File: src/rtl/i2c_seg_target_pkg.sv
// Shared I2C definitions for the segment-display target: FSM states, R/W bit
// encoding and the display's default bus address.
package i2c_pkg;

    typedef enum logic [2:0] {
        IDLE,
        ADDR,
        ADDR_ACK,
        PTR,
        PTR_ACK,
        DATA,
        DATA_ACK,
        IGNORE
    } i2c_state_e;

    localparam logic       I2C_WR        = 1'b0;
    localparam logic       I2C_RD        = 1'b1;
    localparam logic [6:0] I2C_DISP_ADDR = 7'h70;

    // True when an address byte selects this target for a write.
    function automatic logic addr_match(input logic [7:0] b, input logic [6:0] dev);
        return (b[7:1] == dev) && (b[0] == I2C_WR);
    endfunction

endpackage

File: src/rtl/i2c_seg_target_if.sv
// Open-drain I2C bus pins as seen by the target: sampled SCL/SDA in,
// SDA pull-down enable out.
interface i2c_seg_target_if;
    logic scl_i;
    logic sda_in;
    logic sda_out_en;
    logic sda_out;

    modport slave  (input  scl_i, sda_in, output sda_out_en, sda_out);
    modport master (output scl_i, sda_in, input  sda_out_en, sda_out);
endinterface

File: src/rtl/i2c_seg_target_line_sync.sv
// Synchronizer chain plus one edge-detect register for a single bus line.
// Resets to the idle-high bus level so no edge is seen coming out of reset.
module i2c_line_sync #(
    parameter int SYNC_STAGES = 2
) (
    input  logic clk_i,
    input  logic reset_ni,
    input  logic line_i,
    output logic level_o,
    output logic rise_o,
    output logic fall_o
);
    logic [SYNC_STAGES-1:0] sync_q;
    logic                   prev_q;

    always_ff @(posedge clk_i or negedge reset_ni) begin
        if (!reset_ni) begin
            sync_q <= '1;
            prev_q <= 1'b1;
        end else begin
            sync_q <= {sync_q[SYNC_STAGES-2:0], line_i};
            prev_q <= sync_q[SYNC_STAGES-1];
        end
    end

    assign level_o = sync_q[SYNC_STAGES-1];
    assign rise_o  =  level_o & ~prev_q;
    assign fall_o  = ~level_o &  prev_q;
endmodule

File: src/rtl/i2c_seg_target.sv
// Write-only I2C target: address match, register pointer byte, then data bytes
// presented as register writes with an auto-incrementing pointer.
module i2c_seg_target
    import i2c_pkg::*;
#(
    parameter logic [6:0] DEV_ADDR    = I2C_DISP_ADDR,
    parameter int         NUM_REGS    = 16,
    parameter int         SYNC_STAGES = 2,
    localparam int        PW          = $clog2(NUM_REGS)
) (
    input  logic                  clk_i,
    input  logic                  reset_ni,
    i2c_seg_target_if.slave       bus,
    output logic                  reg_wr_o,
    output logic [PW-1:0]         reg_addr_o,
    output logic [7:0]            reg_data_o,
    output logic                  busy_o,
    output logic                  frame_done_o
);
    logic scl_lvl, scl_rise, scl_fall;
    logic sda_lvl, sda_rise, sda_fall;

    i2c_line_sync #(.SYNC_STAGES(SYNC_STAGES)) u_scl_sync (
        .clk_i   (clk_i),
        .reset_ni(reset_ni),
        .line_i  (bus.scl_i),
        .level_o (scl_lvl),
        .rise_o  (scl_rise),
        .fall_o  (scl_fall)
    );

    i2c_line_sync #(.SYNC_STAGES(SYNC_STAGES)) u_sda_sync (
        .clk_i   (clk_i),
        .reset_ni(reset_ni),
        .line_i  (bus.sda_in),
        .level_o (sda_lvl),
        .rise_o  (sda_rise),
        .fall_o  (sda_fall)
    );

    i2c_state_e    state_q, state_d;
    logic [3:0]    bitcnt_q, bitcnt_d;
    logic [7:0]    shift_q, shift_d;
    logic [PW-1:0] ptr_q, ptr_d;
    logic          ack_q, ack_d;
    logic          wr_q, wr_d;
    logic [PW-1:0] waddr_q, waddr_d;
    logic [7:0]    wdata_q, wdata_d;
    logic          busy_q, busy_d;
    logic          done_q, done_d;
    logic          got_data_q, got_data_d;

    // SCL must be steadily high (no SCL edge this cycle) for an SDA edge to
    // count as START/STOP; otherwise it is an ordinary data change.
    logic start_ev, stop_ev;
    assign start_ev = sda_fall & scl_lvl & ~scl_rise;
    assign stop_ev  = sda_rise & scl_lvl & ~scl_rise;

    logic       shifting, acking, byte_done, ack_end;
    logic [7:0] rx_byte;
    assign shifting  = (state_q == ADDR) || (state_q == PTR) || (state_q == DATA);
    assign acking    = (state_q == ADDR_ACK) || (state_q == PTR_ACK) || (state_q == DATA_ACK);
    assign rx_byte   = {shift_q[6:0], sda_lvl};
    assign byte_done = shifting & scl_rise & (bitcnt_q == 4'd7);
    assign ack_end   = acking & scl_fall & ack_q;

    always_ff @(posedge clk_i or negedge reset_ni) begin
        if (!reset_ni) state_q <= IDLE;
        else           state_q <= state_d;
    end

    always_comb begin
        state_d = state_q;
        if (stop_ev) begin
            state_d = IDLE;
        end else if (start_ev) begin
            state_d = ADDR;
        end else begin
            unique case (state_q)
                ADDR:     if (byte_done) state_d = addr_match(rx_byte, DEV_ADDR) ? ADDR_ACK : IGNORE;
                ADDR_ACK: if (ack_end)   state_d = PTR;
                PTR:      if (byte_done) state_d = PTR_ACK;
                PTR_ACK:  if (ack_end)   state_d = DATA;
                DATA:     if (byte_done) state_d = DATA_ACK;
                DATA_ACK: if (ack_end)   state_d = DATA;
                default:  state_d = state_q;
            endcase
        end
    end

    // The ACK slot spans two SCL falls: the first after bit 8 pulls SDA low,
    // the one after the 9th clock releases it and moves on to the next byte.
    always_comb begin
        bitcnt_d   = bitcnt_q;
        shift_d    = shift_q;
        ptr_d      = ptr_q;
        ack_d      = ack_q;
        wr_d       = 1'b0;
        waddr_d    = waddr_q;
        wdata_d    = wdata_q;
        busy_d     = busy_q;
        done_d     = 1'b0;
        got_data_d = got_data_q;
        if (stop_ev) begin
            bitcnt_d   = 4'd0;
            ack_d      = 1'b0;
            busy_d     = 1'b0;
            done_d     = got_data_q;
            got_data_d = 1'b0;
        end else if (start_ev) begin
            bitcnt_d   = 4'd0;
            ack_d      = 1'b0;
            busy_d     = 1'b0;
            got_data_d = 1'b0;
        end else begin
            if (shifting && scl_rise) begin
                shift_d  = rx_byte;
                bitcnt_d = bitcnt_q + 4'd1;
            end
            if (acking && scl_fall) begin
                ack_d = ~ack_q;
                if (ack_q) bitcnt_d = 4'd0;
            end
            if (byte_done) begin
                unique case (state_q)
                    ADDR: if (addr_match(rx_byte, DEV_ADDR)) busy_d = 1'b1;
                    PTR:  ptr_d = rx_byte[PW-1:0];
                    DATA: begin
                        wr_d       = 1'b1;
                        waddr_d    = ptr_q;
                        wdata_d    = rx_byte;
                        ptr_d      = ptr_q + 1'b1;
                        got_data_d = 1'b1;
                    end
                    default: ;
                endcase
            end
        end
    end

    always_ff @(posedge clk_i or negedge reset_ni) begin
        if (!reset_ni) begin
            bitcnt_q   <= '0;
            shift_q    <= '0;
            ptr_q      <= '0;
            ack_q      <= 1'b0;
            wr_q       <= 1'b0;
            waddr_q    <= '0;
            wdata_q    <= '0;
            busy_q     <= 1'b0;
            done_q     <= 1'b0;
            got_data_q <= 1'b0;
        end else begin
            bitcnt_q   <= bitcnt_d;
            shift_q    <= shift_d;
            ptr_q      <= ptr_d;
            ack_q      <= ack_d;
            wr_q       <= wr_d;
            waddr_q    <= waddr_d;
            wdata_q    <= wdata_d;
            busy_q     <= busy_d;
            done_q     <= done_d;
            got_data_q <= got_data_d;
        end
    end

    assign bus.sda_out_en = ack_q;
    assign bus.sda_out    = 1'b0;
    assign reg_wr_o       = wr_q;
    assign reg_addr_o     = waddr_q;
    assign reg_data_o     = wdata_q;
    assign busy_o         = busy_q;
    assign frame_done_o   = done_q;
endmodule

File: src/flat_wrapper.sv
// flat-port wrapper written by rule: the top's interface ports become plain ports
module i2c_seg_target_flat import i2c_pkg::*;
#(
    parameter logic [6:0] DEV_ADDR    = I2C_DISP_ADDR,
    parameter int         NUM_REGS    = 16,
    parameter int         SYNC_STAGES = 2,
    localparam int        PW          = $clog2(NUM_REGS)
)
  (clk_i, reset_ni, reg_wr_o, reg_addr_o, reg_data_o, busy_o, frame_done_o, bus_scl_i, bus_sda_in, bus_sda_out_en, bus_sda_out);
  i2c_seg_target_if bus_i ();
  input  logic clk_i;
  input  logic reset_ni;
  output logic reg_wr_o;
  output logic [PW-1:0] reg_addr_o;
  output logic [7:0] reg_data_o;
  output logic busy_o;
  output logic frame_done_o;
  input wire logic [$bits(bus_i.scl_i)-1:0] bus_scl_i;
  input wire logic [$bits(bus_i.sda_in)-1:0] bus_sda_in;
  output wire logic [$bits(bus_i.sda_out_en)-1:0] bus_sda_out_en;
  output wire logic [$bits(bus_i.sda_out)-1:0] bus_sda_out;
  assign bus_i.scl_i = bus_scl_i;
  assign bus_i.sda_in = bus_sda_in;
  assign bus_sda_out_en = bus_i.sda_out_en;
  assign bus_sda_out = bus_i.sda_out;
  i2c_seg_target #(.DEV_ADDR(DEV_ADDR), .NUM_REGS(NUM_REGS), .SYNC_STAGES(SYNC_STAGES)) u_core (.clk_i(clk_i), .reset_ni(reset_ni), .bus(bus_i), .reg_wr_o(reg_wr_o), .reg_addr_o(reg_addr_o), .reg_data_o(reg_data_o), .busy_o(busy_o), .frame_done_o(frame_done_o));
endmodule
File: config.mk
export PLATFORM = asap7
export DESIGN_NAME = i2c_seg_target_flat
export DESIGN_NICKNAME = d
export VERILOG_FILES = /design/src/rtl/i2c_seg_target_pkg.sv /design/src/rtl/i2c_seg_target_if.sv /design/src/rtl/i2c_seg_target_line_sync.sv /design/src/rtl/i2c_seg_target.sv /design/src/flat_wrapper.sv
export SDC_FILE = /design/constraint.sdc
export NUM_CORES = 1
export LEC_CHECK = 0
export BUFFER_PORTS_ARGS = -buffer_cell BUFx4_ASAP7_75t_R
export CAP_MARGIN = 20
export CORE_MARGIN = 1
export CORE_UTILIZATION = 59
export CORNER = TC
export CTS_BUF_LIST = BUFx4_ASAP7_75t_R
export DETAILED_ROUTE_END_ITERATION = 6
export PLACE_DENSITY_LB_ADDON = 0.1
export SYNTH_ARGS = -nofsm -noshare
export SYNTH_HDL_FRONTEND = slang
export SYNTH_SLANG_ARGS = --single-unit
export TNS_END_PERCENT = 5
File: constraint.sdc
# times in ps, capacitances in fF
create_clock -name clk_i -period 520 [get_ports clk_i]
set_clock_uncertainty 5 [all_clocks]
set_input_delay 104 -clock clk_i [delete_from_list [all_inputs] [get_ports clk_i]]
set_output_delay 104 -clock clk_i [all_outputs]
set_load 2 [all_outputs]
; Yosys cells after proc, flatten, opt, wreduce, memory -nomap -nowiden
; Index checks and enable logic that the tools add are counted.
[op_classes]
add_sub_neg = 2
n_eq_ne = 13
muxes = 32
bitwise_logic = 20
n_reduce_logical = 21
[ops]
columns = operator, count
row1 = 2-to-1 mux 3 bit, 8
row2 = 2-to-1 mux 4 bit, 5
row3 = inequality test 4 x 1 -> 1 bit (second input constant), 5
row4 = 2-to-1 mux 1 bit, 17
row5 = one-hot mux 3 bit (5 select lines), 1
row6 = nonzero test 3 bit, 5
row7 = AND 1 bit, 12
row8 = equality test 3 bit (second input constant), 3
row9 = adder 4 x 1 -> 4 bit (second input constant), 2
row10 = NOT 1 bit, 8
row11 = one-hot mux 4 bit (2 select lines), 1
row12 = AND reduction 4 bit, 2
row13 = equality test 7 bit (second input constant), 1
row14 = nonzero test 7 bit, 1
row15 = equality test 3 x 2 -> 1 bit (second input constant), 2
row16 = AND reduction 3 bit, 2
row17 = AND reduction 6 bit, 1
row18 = equality test 4 x 3 -> 1 bit (second input constant), 1
row19 = logical OR 1 bit, 4
row20 = equality test 3 x 1 -> 1 bit (second input constant), 1
row21 = logical AND 1 bit, 3
row22 = AND reduction 2 bit, 1
row23 = nonzero test 2 bit, 1
row24 = OR reduction 2 bit, 1
[word_totals]
reg_bits = 41
in_bits = 4
out_inout_bits = 17
word_cells = 103

; Longest topological paths before layout
[depth]
depth_word = 9
mapped_depth = 9
mapped_depth_nobuf = 6

; Cells and area by module
; A second synthesis with hierarchy kept.
[hier_totals]
cells_unflattened = 202
hier_area_um2 = 30.137
[modules_own_cells]
columns = mod, instances, cells_each, area_per_inst_um2, seq_area_each_um2
row1 = i2c_seg_target, 1, 186, 27.046, 13.268
row2 = i2c_line_sync, 2, 8, 1.545, 1.137

; Worst setup path after synthesis
; Ideal clock, no wire load.
[synth_timing]
path_type = register to register
from = register u_core.state_q[1]
to = register u_core.wdata_q[2] (netlist: u_core.reg_data_o[2])
setup_ps = 18.8
arrival_ps = 270.4
required_time_ps = 496.2
slack_ps = 225.8
path_stages_with_launch = 8
n_path_buf = 2
period_less_slack_ps = 294.2
cell_sequence = DFFASRHQNx1 > NOR2x2 > OR5x1 > BUFx6f > OR3x2 > INVx6 > BUFx12f > OA21x2
[synth_between]
elab_chain_len = 6
elab_cells_between_ends = 8
cone_classes = eq/ne: 3 / bitwise: 2 / reduce/logical: 3
[synth_rtl]
columns = element, line
row1 = from (decl), i2c_seg_target.sv:41  ; i2c_state_e state_q, state_d;
row2 = from (signal assigned), i2c_seg_target.sv:69  ; else state_q <= state_d;
row3 = equality test 3 x 1 -> 1 bit / equality test 3 x 2 -> 1 bit (equally long branches), i2c_seg_target.sv:61  ; assign shifting = (state_q == ADDR) || (state_q == PTR) || (state_q == DATA);
row4 = logical OR 1 bit (2 in series), i2c_seg_target.sv:61
row5 = AND 1 bit (2 in series), i2c_seg_target.sv:64  ; assign byte_done = shifting & scl_rise & (bitcnt_q == 4'd7);
row6 = AND reduction 4 bit (no line) *, --
row7 = to (signal assigned), i2c_seg_target.sv:160  ; wdata_q <= wdata_d;
row8 = to (decl), i2c_seg_target.sv:48  ; logic [7:0] wdata_q, wdata_d;
; Mark *: on every way between the ends. The rest lies on a longest branch, timed or not.
; A chain may end at the register's enable or synchronous reset.

; Final worst setup path
[layout_timing]
from = register u_core.state_q[2]
to = register u_core.ptr_q[0]
[layout_between]
elab_chain_len = 6
elab_cells_between_ends = 10
cone_classes = eq/ne: 3 / mux: 1 / bitwise: 2 / reduce/logical: 4
[layout_rtl]
columns = element, line
row1 = equality test 3 x 1 -> 1 bit / equality test 3 x 2 -> 1 bit (equally long branches), "i2c_seg_target.sv:61, i2c_seg_target.sv:125"
row2 = logical OR 1 bit (2 in series), i2c_seg_target.sv:61
row3 = AND 1 bit (2 in series), i2c_seg_target.sv:64
row4 = AND reduction 4 bit (no line), --
row5 = to (signal assigned), i2c_seg_target.sv:156  ; ptr_q <= ptr_d;
row6 = to (decl), i2c_seg_target.sv:44  ; logic [PW-1:0] ptr_q, ptr_d;
; Parallel ways exist; a longest one is shown, timed or not.

==> results.json <==
{
  "r2r-start": "u_core.state_q[2]",
  "nFillCells": 257,
  "grt_pass1_wl_um": 750,
  "final_nets": 253,
  "clk_latency_ps": 55,
  "r2r_end": "u_core.ptr_q[0]",
  "die_h_um": 9.10,
  "cellPowerDensity_mw_per_mm2": 6990,
  "coreArea_um2": 47.4,
  "r2r_cells": 5,
  "yosys.area.top_type": "DFFASRHQNx1",
  "min_period_ps": 342,
  "ios": 21,
  "synthFlopType": "DFFASRHQNx1",
  "routed_via_density": 6.03,
  "clock_path_buffers": 2,
  "grt_pass1_vias": 1630,
  "power_leakage_nw": 24.5,
  "cp-startpoint": "u_core.state_q[2]",
  "tns_ps": 0,
  "grtUsageTotal_pct": 7.28,
  "fmax_mhz": 2920,
  "synth_top_cells_by_count": "DFFASRHQNx1, INVx1, NAND2x1, OA21x2, AND2x2",
  "crit_path_end": "u_core.ptr_q[0]",
  "start_util_pct": 62.7,
  "slew_viol_final": 0,
  "cts_made_buffers": 5,
  "critPathKind": "reg2reg",
  "gp_congestion": 0.539,
  "firstDrtPassIters": 2,
  "fin_crit_sh_pct": 65.9,
  "critPathCaptureType": "flip-flop",
  "clock_sinks": 41,
  "ys_ff_latch": 41,
  "ctsHtreeMaxLevel": 2,
  "ant_nets": 0,
  "hp-class": "reg2reg",
  "synth_cells": 194,
  "cts_root_buf": "BUFx4",
  "synth-warning-count": 1,
  "wl_um": 441,
  "critPathArrivalTime_ps": 376,
  "drive_gt1_share_pct": 27.2,
  "crit_slowest_cell": "DFFASRHQNx1",
  "cts_resized": 0,
  "synthArstFlopShare_pct": 100,
  "dp_slack_ps": 184,
  "tightest_slew_ps": 109,
  "worstHoldStart": "u_core.u_sda_sync.sync_q[0]",
  "crit_buf_inv": 0,
  "r2r_slack_ps": 178,
  "vdd_drop_max_uv": 1930,
  "synthTopCellsByArea": "DFFASRHQNx1, OA21x2, NAND2x1",
  "cpPeakStageDelay_ps": 94,
  "relSlewSlack_pct": 66.1,
  "grt_max_degree": 42,
  "yosys.cell_types.count": 31,
  "cp.required_ps": 553,
  "syn_avg_cell_area_um2": 0.153,
  "final-setup-viol-count": 0,
  "netlist_area_um2": 29.7,
  "critical_path.cell_chain": "NOR2x2, OR5x1, OR3x1, NAND2x1, AND3x2",
  "overflow": 0,
  "ys_seq_area_share_pct": 52.3,
  "hold_violations": 0,
  "diodes": 0,
  "status": "complete, no violations",
  "grt_setup_unrepaired": "no",
  "drv_cap": 0,
  "synth.most_common_cell": "DFFASRHQNx1",
  "wl_per_cell_um": 1.47,
  "rows": 25,
  "cp_max_fo": 9,
  "critPathLaunchType": "flip-flop",
  "regArea_um2": 15.5,
  "remaining_drc_errors": 0,
  "syn_to_final_growth_pct": 14.7,
  "crit_family": "simple AND/OR/NAND/NOR gates",
  "postCtsHoldBufs": 0,
  "dr_total_vias": 1809,
  "cp.depth": 5,
  "fin_ws_ps": 178,
  "die_area_um2": 82.7,
  "cts_tree": "done",
  "multi_input_area_um2": 11.1,
  "synth_top_area_share_pct": 52.3,
  "dpl.hpwl_um": 327,
  "clk_pin_slew_worst_paths_ps": 22,
  "die_w_um": 9.10,
  "first_iter_violations": 13,
  "port_buffers": 19,
  "cts_setup_buffers": 0
}
[sequential cells by signal, indices dropped and copies added (netlist names)]
signal,cells
u_core.got_data_q,1
u_core.bus.sda_out_en,1
u_core.frame_done_o,1
u_core.reg_data_o,8
u_core.reg_wr_o,1
u_core.bitcnt_q,4
u_core.ptr_q,4
u_core.u_scl_sync.prev_q,1
u_core.state_q,3
u_core.u_sda_sync.prev_q,1
u_core.shift_q,7
u_core.u_sda_sync.sync_q,2
u_core.u_scl_sync.sync_q,2
u_core.reg_addr_o,4
u_core.busy_o,1
[cells by family after synthesis]
| family | synth area share, % |
|---|---|
| compound gates | 15.1 |
| buf+inv | 9.91 |
| flops | 52.3 |
| xor+xnor | 1.62 |
| other cells | 0.294 |
| simple gates | 20.8 |
[per-stage QoR]
stage | instance area, um^2 | utilization, % | hold slack, ps | power [mW] | cells
final | 34.1 | 71.9 | 41.6 | 0.238 | 300
after global routing | 34.1 | 71.9 | 42.5 | 0.247 | 300
after CTS | 34.1 | 71.9 | 42.0 | 0.239 | 300
after detailed placement | 33.3 | 70.4 | 42.6 | 0.189 | 292
after global placement | 33.3 | 70.4 | 42.2 | 0.189 | 292
after floorplan | 31.5 | - | 41.6 | 0.185 | 234
[layout make-up]
cell class / instances / area share, %
inverter: 31 / 4.19
timing repair buffer: 19 / 5.69
multi-input combinational: 109 / 32.7
clock inverter: 2 / 0.342
clock buffer: 6 / 1.80
sequential: 41 / 45.6
tie: 42 / 5.39
tap: 50 / 4.28
[report_power, final]
group | total [mW] | leakage, nW | internal, mW | switching (mW)
Clock | 0.0509 | 0.819 | 0.0218 | 0.0291
Combinational | 0.0708 | 17.1 | 0.0366 | 0.0342
Sequential | 0.117 | 6.53 | 0.0899 | 0.0267
Total | 0.238 | 24.5 | 0.148 | 0.0900
[worst min path at each step]
stage	to	slack (ps)	cells past startpoint
2_1_floorplan	u_core.u_scl_sync.sync_q[1]	42	1
3_3_place_gp	u_core.u_sda_sync.sync_q[1]	42	1
3_5_place_dp	u_core.u_sda_sync.sync_q[1]	43	1
4_1_cts	u_core.u_scl_sync.sync_q[1]	42	1
5_1_grt	u_core.u_scl_sync.sync_q[1]	43	1
6_report	u_core.u_sda_sync.sync_q[1]	42	1
[routing by layer]
layer | global-route usage, % | vias to the layer above | wire (um)
M1 | - | 696 | -
M2 | 16.9 | 990 | 158
M3 | 14.3 | 106 | 226
M4 | 2.67 | 17 | 43
M5 | 1.83 | 0 | 11
M6 | 0 | 0 | 0
M7 | 0 | - | 0
[cell usage in the layout, fill, tap and decap left out, drive strengths merged]
master / count
OR5: 3
DFFASRHQN: 41
NAND2: 21
OR4: 6
AO32: 2
OAI21: 4
BUF: 25
NAND3: 1
OR3: 9
XOR2: 1
TIELO: 1
XNOR2: 2
INV: 33
OAI22: 2
OR2: 1
AO221: 2
NOR2: 6
TIEHI: 41
AND3: 6
AND4: 2
OA21: 21
AND2: 11
AOI21: 9
No activity file was read; power rests on OpenSTA's default activity.
